--- config.mk ---
export PLATFORM = ihp-sg13g2
export DESIGN_NAME = spi_master_rw
export DESIGN_NICKNAME = d
export VERILOG_FILES = /design/src/rtl/spi_master_rw.sv
export SDC_FILE = /design/constraint.sdc
export NUM_CORES = 1
export LEC_CHECK = 0
export ABC_CLOCK_PERIOD_IN_PS = 4200
export BUFFER_PORTS_ARGS = -buffer_cell sg13g2_buf_4
export CAP_MARGIN = 20
export CELL_PAD_IN_SITES_DETAIL_PLACEMENT = 1
export CELL_PAD_IN_SITES_GLOBAL_PLACEMENT = 2
export CORE_ASPECT_RATIO = 1.2
export CORE_MARGIN = 20
export CORE_UTILIZATION = 25
export CTS_CLUSTER_SIZE = 4
export DETAILED_ROUTE_END_ITERATION = 7
export GPL_TIMING_DRIVEN = 0
export PLACE_DENSITY_LB_ADDON = 0.05
export SLEW_MARGIN = 20
export SYNTH_ARGS = -nofsm -noshare
export SYNTH_HDL_FRONTEND = slang
export SYNTH_SLANG_ARGS = --single-unit
--- constraint.sdc ---
create_clock -name clk -period 4.2 [get_ports clk]
set_input_delay 0.42 -clock clk [delete_from_list [all_inputs] [get_ports clk]]
set_output_delay 0.42 -clock clk [all_outputs]
set_load 0.05 [all_outputs]
--- src/rtl/spi_master_rw.sv ---
// spi_master_rw: SPI master with per-transaction mode, read/write frames, runtime SCLK divider and N_CS selects.
// Define SPI_LSB_FIRST_EN to add the lsb_first port (address and data fields shifted LSB-first).
module spi_master_rw #(
  parameter int DATA_BITS = 16,
  parameter int ADDR_BITS = 8,
  parameter int N_CS      = 2,
  parameter int DIV_BITS  = 8
) (
  input  logic                                     clk,
  input  logic                                     reset_n,
  input  logic                                     start,
  input  logic                                     rw,
  input  logic [1:0]                               mode,
  input  logic [(N_CS > 1 ? $clog2(N_CS) : 1)-1:0] cs_sel,
  input  logic [ADDR_BITS-1:0]                     address,
  input  logic [DATA_BITS-1:0]                     wdata,
  input  logic [DIV_BITS-1:0]                      div,
`ifdef SPI_LSB_FIRST_EN
  input  logic                                     lsb_first,
`endif
  output logic                                     done_o,
  output logic                                     busy,
  output logic [DATA_BITS-1:0]                     rdata,
  output logic [N_CS-1:0]                          SEN,
  output logic                                     SCLK,
  output logic                                     SDATA,
  input  logic                                     SDOUT
);
  localparam int FRAME = 1 + ADDR_BITS + DATA_BITS;
  localparam int BW = $clog2(FRAME + 1);
  localparam logic [1:0] IDLE = 2'd0, LEAD = 2'd1, SHIFT = 2'd2, TRAIL = 2'd3;

  logic [1:0]           r_state;
  logic [DIV_BITS-1:0]  r_h, r_cnt;
  logic [BW-1:0]        r_bit;
  logic                 r_half, r_rw, r_cpha;
  logic [FRAME-1:0]     r_shift;
  logic [DATA_BITS-1:0] r_rx;
  logic [DIV_BITS-1:0]  w_h;
  logic                 w_tick, w_last, w_cs_ok;
  logic [ADDR_BITS-1:0] w_addr;
  logic [DATA_BITS-1:0] w_wd, w_rd;
  logic [FRAME-1:0]     w_frame;

  assign w_h     = (div == '0) ? DIV_BITS'(1) : div;
  assign w_tick  = r_cnt == '0;
  assign w_last  = r_bit == BW'(FRAME - 1);
  assign w_cs_ok = 32'(cs_sel) < N_CS;
`ifdef SPI_LSB_FIRST_EN
  logic                 r_lsb;
  logic [ADDR_BITS-1:0] w_addr_rev;
  logic [DATA_BITS-1:0] w_wdata_rev, w_rx_rev;
  assign w_addr_rev  = {<<{address}};
  assign w_wdata_rev = {<<{wdata}};
  assign w_rx_rev    = {<<{r_rx}};
  assign w_addr      = lsb_first ? w_addr_rev : address;
  assign w_wd        = rw ? '0 : (lsb_first ? w_wdata_rev : wdata);
  assign w_rd        = r_lsb ? w_rx_rev : r_rx;
`else
  assign w_addr      = address;
  assign w_wd        = rw ? '0 : wdata;
  assign w_rd        = r_rx;
`endif
  assign w_frame = {rw, w_addr, w_wd};

  // r_half: 0 = next SHIFT tick is the leading edge of the bit, 1 = trailing edge
  always_ff @(posedge clk or negedge reset_n)
    if (!reset_n) begin
      r_state <= IDLE;
      SEN     <= '1;
      SCLK    <= 1'b0;
      SDATA   <= 1'b1;
      done_o  <= 1'b0;
      busy    <= 1'b0;
      rdata   <= '0;
      r_h     <= '0;
      r_cnt   <= '0;
      r_bit   <= '0;
      r_half  <= 1'b0;
      r_rw    <= 1'b0;
      r_cpha  <= 1'b0;
      r_shift <= '0;
      r_rx    <= '0;
`ifdef SPI_LSB_FIRST_EN
      r_lsb   <= 1'b0;
`endif
    end else begin
      done_o <= 1'b0;
      case (r_state)
        IDLE: begin
          SCLK  <= mode[1];
          SDATA <= 1'b1;
          if (start && w_cs_ok) begin
            r_state <= LEAD;
            busy    <= 1'b1;
            r_rw    <= rw;
            r_cpha  <= mode[0];
            r_h     <= w_h;
            r_cnt   <= w_h - DIV_BITS'(1);
            r_shift <= w_frame;
            SDATA   <= rw;
            SEN     <= ~(N_CS'(1) << cs_sel);
`ifdef SPI_LSB_FIRST_EN
            r_lsb   <= lsb_first;
`endif
          end
        end
        LEAD: begin
          r_cnt <= w_tick ? r_h - DIV_BITS'(1) : r_cnt - DIV_BITS'(1);
          if (w_tick) begin
            r_state <= SHIFT;
            r_bit   <= '0;
            r_half  <= 1'b0;
          end
        end
        SHIFT: begin
          r_cnt <= w_tick ? r_h - DIV_BITS'(1) : r_cnt - DIV_BITS'(1);
          if (w_tick) begin
            SCLK   <= ~SCLK;
            r_half <= ~r_half;
            if (r_half == r_cpha) r_rx <= DATA_BITS'({r_rx, SDOUT});
            if (!r_half && r_cpha) begin
              SDATA   <= r_shift[FRAME-1];
              r_shift <= r_shift << 1;
            end
            if (r_half && !r_cpha && !w_last) begin
              SDATA   <= r_shift[FRAME-2];
              r_shift <= r_shift << 1;
            end
            if (r_half) r_bit <= r_bit + BW'(1);
            if (r_half && w_last) r_state <= TRAIL;
          end
        end
        TRAIL: begin
          r_cnt <= r_cnt - DIV_BITS'(1);
          if (w_tick) begin
            r_state <= IDLE;
            SEN     <= '1;
            SDATA   <= 1'b1;
            done_o  <= 1'b1;
            busy    <= 1'b0;
            if (r_rw) rdata <= w_rd;
          end
        end
      endcase
    end
endmodule

### Word level (Yosys, flattened, before mapping)

Index checks and enable logic that the tools add are counted.

* add/subtract/negate cells: 4
* equal/unequal tests: 12
* shift-type cells: 1
* mux-type cells: 38
* bitwise gates (word level): 3
* reduce and logical (&&, ||, !) cells: 25

Operators with widths (count)
* $mux 25: 4
* $pmux 25 s2: 1
* $mux 8: 3
* $pmux 8 s3: 1
* $sub 8x1->8 const B: 3
* $logic_not 8->1: 2
* $mux 16: 1
* $mux 5: 3
* $mux 2: 7
* $ne 2x2->1 const B: 6
* $reduce_and 3->1: 4
* $reduce_and 4->1: 3
* $mux 1: 11
* $pmux 5 s2: 1
* $pmux 2 s4: 1
* $pmux 1 s2: 3
* $reduce_bool 2->1: 3
* $add 5x1->5 const B: 1
* $eq 5x5->1 const B: 1
* $reduce_and 5->1: 1
* $eq 2x2->1 const B: 2
* $logic_and 1x1->1: 4
* $pmux 2 s2: 1
* $reduce_and 2->1: 2
* 11 further kinds: 14

* bits in registers: 89
* bits of input ports: 40
* output and inout bits: 22

### Logic depth before layout (Yosys ltp)

Gate-level depths: netlist of the first run.

* depth after elaboration: 6
* mapped depth: 9
* depth with buffers taken out: 5

### Worst setup path before layout of the first run

OpenSTA, ideal clock, no wires.

* kind: register to register
* start: register r_cnt[0]
* end: register r_shift[23]
* setup time: 118 ps
* arrival: 1211 ps
* setup slack: 2871 ps
* cell stages (with the launch flop): 10
* buffers on the path: 4
* cell sequence: dfrbpq_1 buf_8 nor4_2 nand2_2 buf_4 a221oi_1 o21ai_1 buf_4 buf_16 mux2_1

* cells in the longest elaborated chain, start to end: 3

Ends and longest elaborated chain
* start: declaration: line 34 `logic [DIV_BITS-1:0] r_h, r_cnt;`
* start signal: assignment: line 99 `r_cnt <= w_h - DIV_BITS'(1);`
* start signal: assignment: line 109 `r_cnt <= w_tick ? r_h - DIV_BITS'(1) : r_cnt - DIV_BITS'(1);`
* start signal: assignment: line 117 `r_cnt <= w_tick ? r_h - DIV_BITS'(1) : r_cnt - DIV_BITS'(1);`
* $logic_not 8->1: line 46 `assign w_tick = r_cnt == '0;`
* $ne 2x2->1 (no line)
* $reduce_and 4->1 (no line)
* end signal: assignment: line 100 `r_shift <= w_frame;`
* end signal: assignment: line 124 `r_shift <= r_shift << 1;`
* end signal: assignment: line 128 `r_shift <= r_shift << 1;`
* end: declaration: line 37 `logic [FRAME-1:0] r_shift;`

Every way passes these cells.
A chain may end at the register's enable or synchronous reset.

### Worst setup path in the final report of the first run

* start: register r_cnt[3]
* end: register r_shift[13]

Same word-level chain as after synthesis.

==> qor.yml, run 1 <==
clocking:
  cts_root_buf: "buf_8"
  cts_hold_buf: 0
  postCtsSetupBuffers: 0
  cts_tree: "built"
  cts-htree-levels: 4
  ctsLongestPathBuffers: 2
  clkSinkCount: 89
  clk_pin_slew_ps: 30
  numCtsBuffers: 17
  clock_latency_ps: 300
  post_cts_resized: 0
setup_path:
  r2r_setup_slack_ps: 2270
  reg2reg_to: "r_shift[13]"
  cp_slowest_cell: "nor4_2"
  r2r-start: "r_cnt[3]"
  cp.required_ps: 4380
  crit_path_end: "r_shift[13]"
  ff2ff_path_depth: 10
  cp_slowest_stage_delay_ps: 310
  critPathCaptureType: "flip-flop"
  cp-startpoint: "r_cnt[3]"
  critPathLaunchType: "flip-flop"
  cp_max_fo: 8
  worstPathArrival_ps: 2110
  crit_type: "flip-flop to flip-flop"
  worstPathCellList: "nor4_2 -> nand2_2 -> buf_4 -> buf_1 -> a221oi_1 -> o21ai_1 -> buf_4 -> buf_16 -> buf_1 -> mux2_1"
outcome:
  violations: "fanout limit"
  status: "finished, violations left"
detailed_routing:
  drtPass1Iterations: 4
  via_count: 3457
  drc: 0
  wire_per_inst_um: 34.0
  drtAntennaViolNets: 0
  drt_iter0_markers: 133
  wl_metal4_um: 271
  wl_metal2_um: 10600
  viasPerCell: 6.17
  route.metal3.wl_um: 8120
  wirelength_um: 19000
logic_synthesis:
  syn-num-nets: 481
  syn_inst: 441
  avgSynthCellArea_um2: 18.9
  synthesis.area_mm2: 0.00834
  synth_ff_type: "dfrbpq_1"
  seq_area_frac_synth_pct: 52.3
  synthDistinctLibCells: 33
  yosys_warnings: 1
  ys_seq_elements: 89
  yosysTopAreaCell: "dfrbpq_1"
  synth_top_area_share_pct: 52.3
  yosys-top-cells-area: "dfrbpq_1 (52%), mux2_1 (16%), o21ai_1 (5.2%), nand2_1 (3.0%), nand2b_1 (2.4%)"
placement:
  gp_congestion: 0.481
  dpl.hpwl_um: 14800
  portBuffers: 59
  placed_area_mm2: 0.00945
  pre_cts_slack_ps: 2280
power_and_ir_drop:
  leakagePower_nw: 1420
  ir_drop_mv: 2.44
  power_per_cell_area_mw_per_mm2: 200
  power_mw: 2.05
timing:
  max_freq_ghz: 0.517
  fin_worst_skew_ps: 5.34
  rsz0062_at_grt: "no"
  slew_headroom_pct: 84.3
  finalCriticalPeriod_ps: 1930
  worst_slack_ps: 2270
  hold_viol: 0
  fin_crit_sh_pct: 46.1
  drv_slew: 0
  fin_setup_tns_ps: 0
  drv_fanout: 1
  finalSetupViolations: 0
  tightest_slew_ps: 394
floorplan:
  die_h_um: 240
  tap_cells: 0
  rows: 52
  die_w_um: 207
  core_area_mm2: 0.0326
  initial_core_util_pct: 25.5
  io_pins: 62
  die-area_mm2: 0.0496
final_layout:
  diodes: 0
  nNetsFinal: 595
  nFillCells: 2283
  most-common-layout-cells: "dfrbpq_1 (89), mux2_1 (74), buf_4 (62)"
  drive_gt1_share_pct: 16.3
  layout_commonest_cell: "dfrbpq_1"
  synthToLayoutAreaGrowth_pct: 22.9
  design_area_mm2: 0.0102
global_route:
  grt_pass1_wl_um: 29000
  grt_max_degree: 17
  first_global_vias: 3932
  track_usage_pct: 5.35
  overflow: 0
  antenna_found_initial: 0
hold_path:
  hp-start: "cs_sel"
  min_path_cells: 2
  hold_class: "input port to flip-flop"
flow_run:
  maxCapViolations: 0
[synthesized netlist by cell type, types with 10 or more instances]
master,count
dfrbpq_1,89
mux2_1,74
o21ai_1,48
nand2_1,34
buf_1,22
nand2b_1,22
a21oi_1,19
nor2_1,17
inv_1,14
nand3_1,12
a22oi_1,11
nor3_1,10
[worst min-delay path by stage]
stage	endpoint	slack, ps
after floorplan	r_h[7]	270
after global placement	r_h[7]	290
after detailed placement	r_h[7]	290
after CTS	SEN[0]	280
after global routing	SEN[0]	280
final	SEN[0]	290
[sequential cells by signal, summed over array words and instances (netlist names)]
| signal | count |
|---|---|
| r_shift | 25 |
| r_rx | 16 |
| rdata | 16 |
| r_cnt | 8 |
| r_h | 8 |
| r_bit | 5 |
| SEN | 2 |
| r_state | 2 |
| SCLK | 1 |
| SDATA | 1 |
| busy | 1 |
| done_o | 1 |
| r_cpha | 1 |
| r_half | 1 |
| r_rw | 1 |
[metrics by stage]
step,hold WS (ps),utilization [%],instances
floorplan,272,-,441
global placement,289,28.2,500
detailed placement,292,29.0,536
CTS,285,31.4,560
global route,282,31.4,560
finish,293,31.4,560
[logic make-up after synthesis]
group,synth area share (%)
buffers and inverters,5.27
XOR/XNOR,1.39
AO/OA/AOI/OAI,10.2
multiplexers,16.1
AND/OR/NAND/NOR,14.8
flip-flops,52.3
[critical path: cells and delay by family, from the launching register on]
kind / cells / cell delay (ps)
simple gates: 2 / 400
flops: 1 / 230
mux: 1 / 180
buf+inv: 5 / 670
compound gates: 2 / 330
[per-layer routing]
metal / GRT usage [%] / share of wire, % / vias to the layer above
Metal1: - / - / 1844
Metal2: 13.6 / 56 / 1591
Metal3: 8.29 / 43 / 22
Metal4: 0.125 / 1.4 / 0
Metal5: 0 / 0 / -
[final cells by class]
cell class	instances	area, um2	area share, %
clock buffer	17	749	7.32
buffer	33	363	3.54
clock inverter	7	38.1	0.372
multi-input combinational	305	3540	34.5
inverter	14	76.2	0.744
timing repair buffer	95	1120	10.9
sequential	89	4360	42.6
[where the power goes]
group / switching, mW / internal (mW)
clock network: 0.282 / 0.575
logic: 0.0287 / 0.0280
registers: 0.000224 / 1.14
Power figures use the tool's default switching activity.
==> run 2, diff against run 1 <==
- ABC_CLOCK_PERIOD_IN_PS: 4200 -> 1700
- clock period: 4.2 -> 1.7 ns (I/O delays scaled with it)
==> run 2 against run 1 <==
  * Sequential power up 150%
  * Critical path depth up 4
  * Highest routed layer unchanged
  * Maximum frequency up 19%
  * The run still ends with fanout limit unresolved
  * First-iteration DRC count up 6.8%
  * Register-to-register slack worse by 2200 ps
  * Combinational power up 150%
  * Global-route usage about the same
==> qor.yml, run 2 (synthesis results as in run 1) <==
floorplan:
  core_area_mm2: 0.0326
  die-area_mm2: 0.0496
  die_w_um: 207
  initial_core_util_pct: 25.5
  rows: 52
  die_h_um: 240
  tap_cells: 0
  io_pins: 62
clocking:
  clkSinkCount: 89
  cts-htree-levels: 4
  ctsLongestPathBuffers: 2
  clock_latency_ps: 300
  cts_root_buf: "buf_8"
  numCtsBuffers: 17
  cts_tree: "built"
  clk_pin_slew_ps: 30
placement:
  dpl.hpwl_um: 14800
  gp_congestion: 0.481
  pre_cts_slack_ps: -216
  portBuffers: 59
global_route:
  antenna_found_initial: 0
  first_global_vias: 3947
  overflow: 0
  grt_pass1_wl_um: 29100
  grt_max_degree: 17
  track_usage_pct: 5.38
power_and_ir_drop:
  power_mw: 5.06
  ir_drop_mv: 9.40
  leakagePower_nw: 1410
  power_per_cell_area_mw_per_mm2: 484
setup_path:
  critPathLaunchType: "flip-flop"
  cp.required_ps: 1890
  cp_slowest_stage_delay_ps: 200
  path_common_cell: "buf_1"
  cp_slowest_cell: "nor4_2"
  critPathCaptureType: "flip-flop"
  cp-startpoint: "r_cnt[0]"
  cp_max_fo: 8
  ff2ff_path_depth: 14
  worstPathCellList: "buf_8 -> nor4_2 -> nand2_2 -> buf_4 -> buf_8 -> a221oi_1 -> buf_1 -> buf_1 -> buf_1 -> buf_1 -> buf_1 -> buf_1 -> buf_1 -> a21o_1"
  crit_type: "flip-flop to flip-flop"
  reg2reg_to: "SDATA"
  r2r-start: "r_cnt[0]"
  crit_path_end: "SDATA"
  r2r_setup_slack_ps: 70
  worstPathArrival_ps: 1810
detailed_routing:
  drtPass1Iterations: 4
  viasPerCell: 6.10
  drt_iter0_markers: 142
  wl_metal2_um: 10900
  wl_metal4_um: 82
  wire_per_inst_um: 33.5
  highest_layer: "Metal4"
  drc: 0
  route.metal3.wl_um: 8240
  drtAntennaViolNets: 0
  wirelength_um: 19300
  via_count: 3512
outcome:
  status: "finished, violations left"
  violations: "fanout limit"
timing:
  slew_headroom_pct: 84.9
  worst_slack_ps: 73.0
  finalCriticalPeriod_ps: 1630
  max_freq_ghz: 0.615
  finalSetupViolations: 0
  drv_slew: 0
  drv_fanout: 1
  fin_worst_skew_ps: 1.75
  fin_crit_sh_pct: 95.7
  rsz0062_at_grt: "yes"
  tightest_slew_ps: 379
  fin_setup_tns_ps: 0
  whs_ps: 42.0
  hold_viol: 0
final_layout:
  synthToLayoutAreaGrowth_pct: 25.5
  largest-register: "r_shift"
  most-common-layout-cells: "dfrbpq_1 (86), mux2_1 (74), buf_4 (63)"
  nFillCells: 2277
  regArea_mm2: 0.00437
  diodes: 0
  layout_commonest_cell: "dfrbpq_1"
  nNetsFinal: 611
  multi_input_area_mm2: 0.00355
  top_regs: "r_shift: 25 flops, r_rx: 16 flops, rdata: 16 flops"
  drive_gt1_share_pct: 19.1
  largest_reg_flops: 25
hold_path:
  hold_class: "input port to flip-flop"
  min_path_cells: 2
flow_run:
  maxCapViolations: 0
## run 2: cell types whose count changed in the layout (fill, tap and decap cells not counted)
cell      before  now
dfrbpq_2       0    3
buf_4         62   63
nor2_1        17   14
nand2_2        1    2
buf_2          5   12
nand2_1       34   33
buf_1         58   62
dfrbpq_1      89   86
nor2_2         0    3
buf_8          2    6
## run 2: timing repair
item / 4_1_cts / 5_1_grt
setup endpoints to repair: 37 / 42
hold buffers: 0 / 0
setup buffers: 5 / 11
pin swaps: 3 / 3
resized for setup: 8 / 19
## run 2: final cells by class
type,count,area share (%)
clock buffer,17,7.16
inverter,14,0.728
timing repair buffer,111,12.5
sequential,89,41.7
clock inverter,7,0.364
multi-input combinational,305,34.0
buffer,33,3.61
## run 2: metrics by stage
| stage | util, % | cell area [um2] | cells |
|---|---|---|---|
| 3_5_place_dp | 29.0 | 9450 | 536 |
| 3_3_place_gp | 28.2 | 9190 | 500 |
| 2_1_floorplan | - | 8340 | 441 |
| 5_1_grt | 32.1 | 10500 | 576 |
| 6_report | 32.1 | 10500 | 576 |
| 4_1_cts | 31.5 | 10300 | 565 |
## run 2: critical path, delay by kind of cell (launching register included)
family                 cells  cell delay [ps]
buffers and inverters     10              780
AOI/OAI and AO/OA          2              280
DFF                        1              180
and+or+nand+nor            2              270
## run 2: how the worst min path moves through the flow
stage / from / endpoint / slack, ps
2_1_floorplan: cs_sel / SEN[0] / 250
3_3_place_gp: r_h[7] / r_h[7] / 290
3_5_place_dp: r_h[7] / r_h[7] / 290
4_1_cts: cs_sel / SEN[0] / 30
5_1_grt: cs_sel / SEN[0] / 30
6_report: cs_sel / SEN[0] / 40
## run 2: layer usage
layer / vias to the layer above / GRT usage (%)
Metal2: 1624 / 13.7
Metal1: 1876 / -
Metal5: - / 0
Metal3: 12 / 8.30
Metal4: 0 / 0.0712
## run 2: power by group
part,switching (mW),total [mW],internal [mW]
registers,0.000566,2.81,2.81
logic,0.0712,0.141,0.0693
clock network,0.695,2.12,1.42
==> run 3, diff against run 2 <==
--- a/config.mk
+++ b/config.mk
@@ -14,4 +14,5 @@
 export CORE_MARGIN = 20
 export CORE_UTILIZATION = 25
+export CTS_BUF_LIST = sg13g2_buf_16
 export CTS_CLUSTER_SIZE = 4
 export DETAILED_ROUTE_END_ITERATION = 7
==> constraint.sdc (replaced) <==
create_clock -name clk -period 1.7 [get_ports clk]
set_input_delay 0.17 -clock clk [delete_from_list [all_inputs] [get_ports clk]]
set_output_delay 0.17 -clock clk [all_outputs]
set_load 0.02 [all_outputs]
==> run 3 against run 2 <==
  * Clock power about the same
  * Core utilization about the same
  * Maximum frequency up 0.11%
  * Critical endpoint unchanged
  * Via count rose by 0.17%
  * Final area is essentially flat
  * Die area stayed put
  * The run still ends with fanout limit unresolved
==> qor.yml, run 3 (synthesis results as in run 1) <==
global_route:
  antenna_found_initial: 0
  grt_util_metal4_pct: 0
  grt_pass1_wl_um: 29100
  grt_max_degree: 17
  track_usage_pct: 5.37
  overflow: 0
  gr-max-usage-layer: "Metal2"
  first_global_vias: 3939
  metal3_usage_pct: 8.28
  grt_use_metal2_pct: 13.8
timing:
  drv_slew: 0
  fin_worst_skew_ps: 2.63
  max_freq_ghz: 0.615
  finalCriticalPeriod_ps: 1630
  worst_slack_ps: 74.8
  hold_viol: 0
  finalSetupViolations: 0
  drv_fanout: 1
  slew_headroom_pct: 84.3
  rsz0062_at_grt: "yes"
  tightest_slew_ps: 394
  fin_crit_sh_pct: 95.6
placement:
  gp_congestion: 0.481
  post-place-cells: 536
  pre_cts_slack_ps: -216
  portBuffers: 59
  dpl.hpwl_um: 14800
clocking:
  cts_hold_buf: 0
  cts-htree-levels: 4
  clkSinkCount: 89
  cts_root_buf: "buf_16"
  ctsLongestPathBuffers: 2
  numCtsBuffers: 17
  cts_tree: "built"
  clk_pin_slew_ps: 30
  clock_latency_ps: 220
floorplan:
  die_w_um: 207
  tap_cells: 0
  die_h_um: 240
  rows: 52
  io_pins: 62
  initial_core_util_pct: 25.5
  core_area_mm2: 0.0326
  die-area_mm2: 0.0496
final_layout:
  top_regs: "r_shift: 25 flops, r_rx: 16 flops, rdata: 16 flops"
  nNetsFinal: 611
  most-common-layout-cells: "dfrbpq_1 (86), mux2_1 (74), buf_4 (64)"
  drive_gt1_share_pct: 18.9
  final_util_pct: 32.1
  diodes: 0
  largest-register: "r_shift"
  nFillCells: 2276
  largest_reg_flops: 25
  synthToLayoutAreaGrowth_pct: 25.6
  layout_commonest_cell: "dfrbpq_1"
  final_cell_count_no_fill: 576
detailed_routing:
  drt_iter0_markers: 107
  drtAntennaViolNets: 0
  via_count: 3518
  drtPass1Iterations: 4
  wire_per_inst_um: 33.5
  drc: 0
  viasPerCell: 6.11
  wirelength_um: 19300
flow_run:
  maxCapViolations: 0
setup_path:
  reg2reg_to: "SDATA"
  critPathCaptureType: "flip-flop"
  r2r-start: "r_cnt[0]"
  critPathLaunchType: "flip-flop"
  cp.required_ps: 1800
  crit_type: "flip-flop to flip-flop"
  cp_max_fo: 8
  ff2ff_path_depth: 14
  worstPathArrival_ps: 1730
  cp-startpoint: "r_cnt[0]"
  r2r_setup_slack_ps: 70
power_and_ir_drop:
  power_per_cell_area_mw_per_mm2: 487
  power_frac_comb_pct: 2.8
  p_sw_share_pct: 15.0
  seqPwrFrac_pct: 55.1
  p_int_mw: 4.33
  leakagePower_nw: 1410
  pwr-share-clk_pct: 42.2
  p_switching_mw: 0.767
  power_mw: 5.10
  ir_drop_mv: 9.37
hold_path:
  hold_class: "input port to flip-flop"
  min_to: "SEN[0]"
  hp-start: "cs_sel"
  min_path_cells: 2
outcome:
  violations: "fanout limit"
  status: "finished, violations left"
## run 3: cell count changes in the layout (fill, tap and decap cells not counted)
cell     before  now
buf_16       18   19
buf_4        63   64
buf_8         6    4
nand2_1      33   34
nand2_2       2    1
## run 3: how the worst max path moves through the flow
stage | to | slack [ps]
floorplan | r_shift[23] | 370
finish | SDATA | 70
global route | SDATA | -70
global placement | r_rx[14] | 160
CTS | r_shift[13] | 10
detailed placement | r_shift[13] | -220
## run 3: power by group through the flow
stage / logic [mW] / registers (mW) / clock network (mW)
after floorplan: 0.0380 / 2.83 / 0
after global placement: 0.133 / 2.83 / 0
after detailed placement: 0.144 / 2.83 / 0
after CTS: 0.146 / 2.81 / 2.20
after global routing: 0.158 / 2.81 / 2.28
final: 0.140 / 2.81 / 2.15
## run 3: stage by stage
step | instance area (um2) | TNS, ps | hold slack [ps]
after floorplan | 8340 | 0 | 252
after global placement | 9190 | 0 | 289
after detailed placement | 9450 | -5310 | 292
after CTS | 10300 | 0 | 117
after global routing | 10500 | -72.0 | 119
final | 10500 | 0 | 127
## run 3: routing by layer
metal / vias up / wire length [um]
Metal3: 10 / 8210
Metal5: - / 0
Metal4: 0 / 66
Metal2: 1634 / 11000
Metal1: 1874 / -
## run 3: layout make-up
cell class | count | area (um2) | area share (%)
clock buffers | 17 | 771 | 7.36
clock inverters | 7 | 38.1 | 0.364
multi-input cells | 305 | 3550 | 33.9
plain buffers | 33 | 377 | 3.60
repair buffers | 111 | 1300 | 12.4
inverters | 14 | 76.2 | 0.728
flip-flops and latches | 89 | 4370 | 41.7
## run 3: what timing repair did
item / in CTS / in global routing
setup buffers: 5 / 11
setup endpoints to repair: 37 / 42
gates cloned: 0 / 0
pin swaps: 3 / 3
gates resized for setup: 8 / 17
## run 3: critical path, stage by stage, from the launching register on
cell,delay (ps)
dfrbpq_1,180
buf_8,80
nor4_2,200
nand2_2,70
buf_4,90
buf_8,90
a221oi_1,180
buf_1,110
buf_1,70
buf_1,70
buf_1,60
buf_1,70
buf_1,70
buf_1,70
a21o_1,100
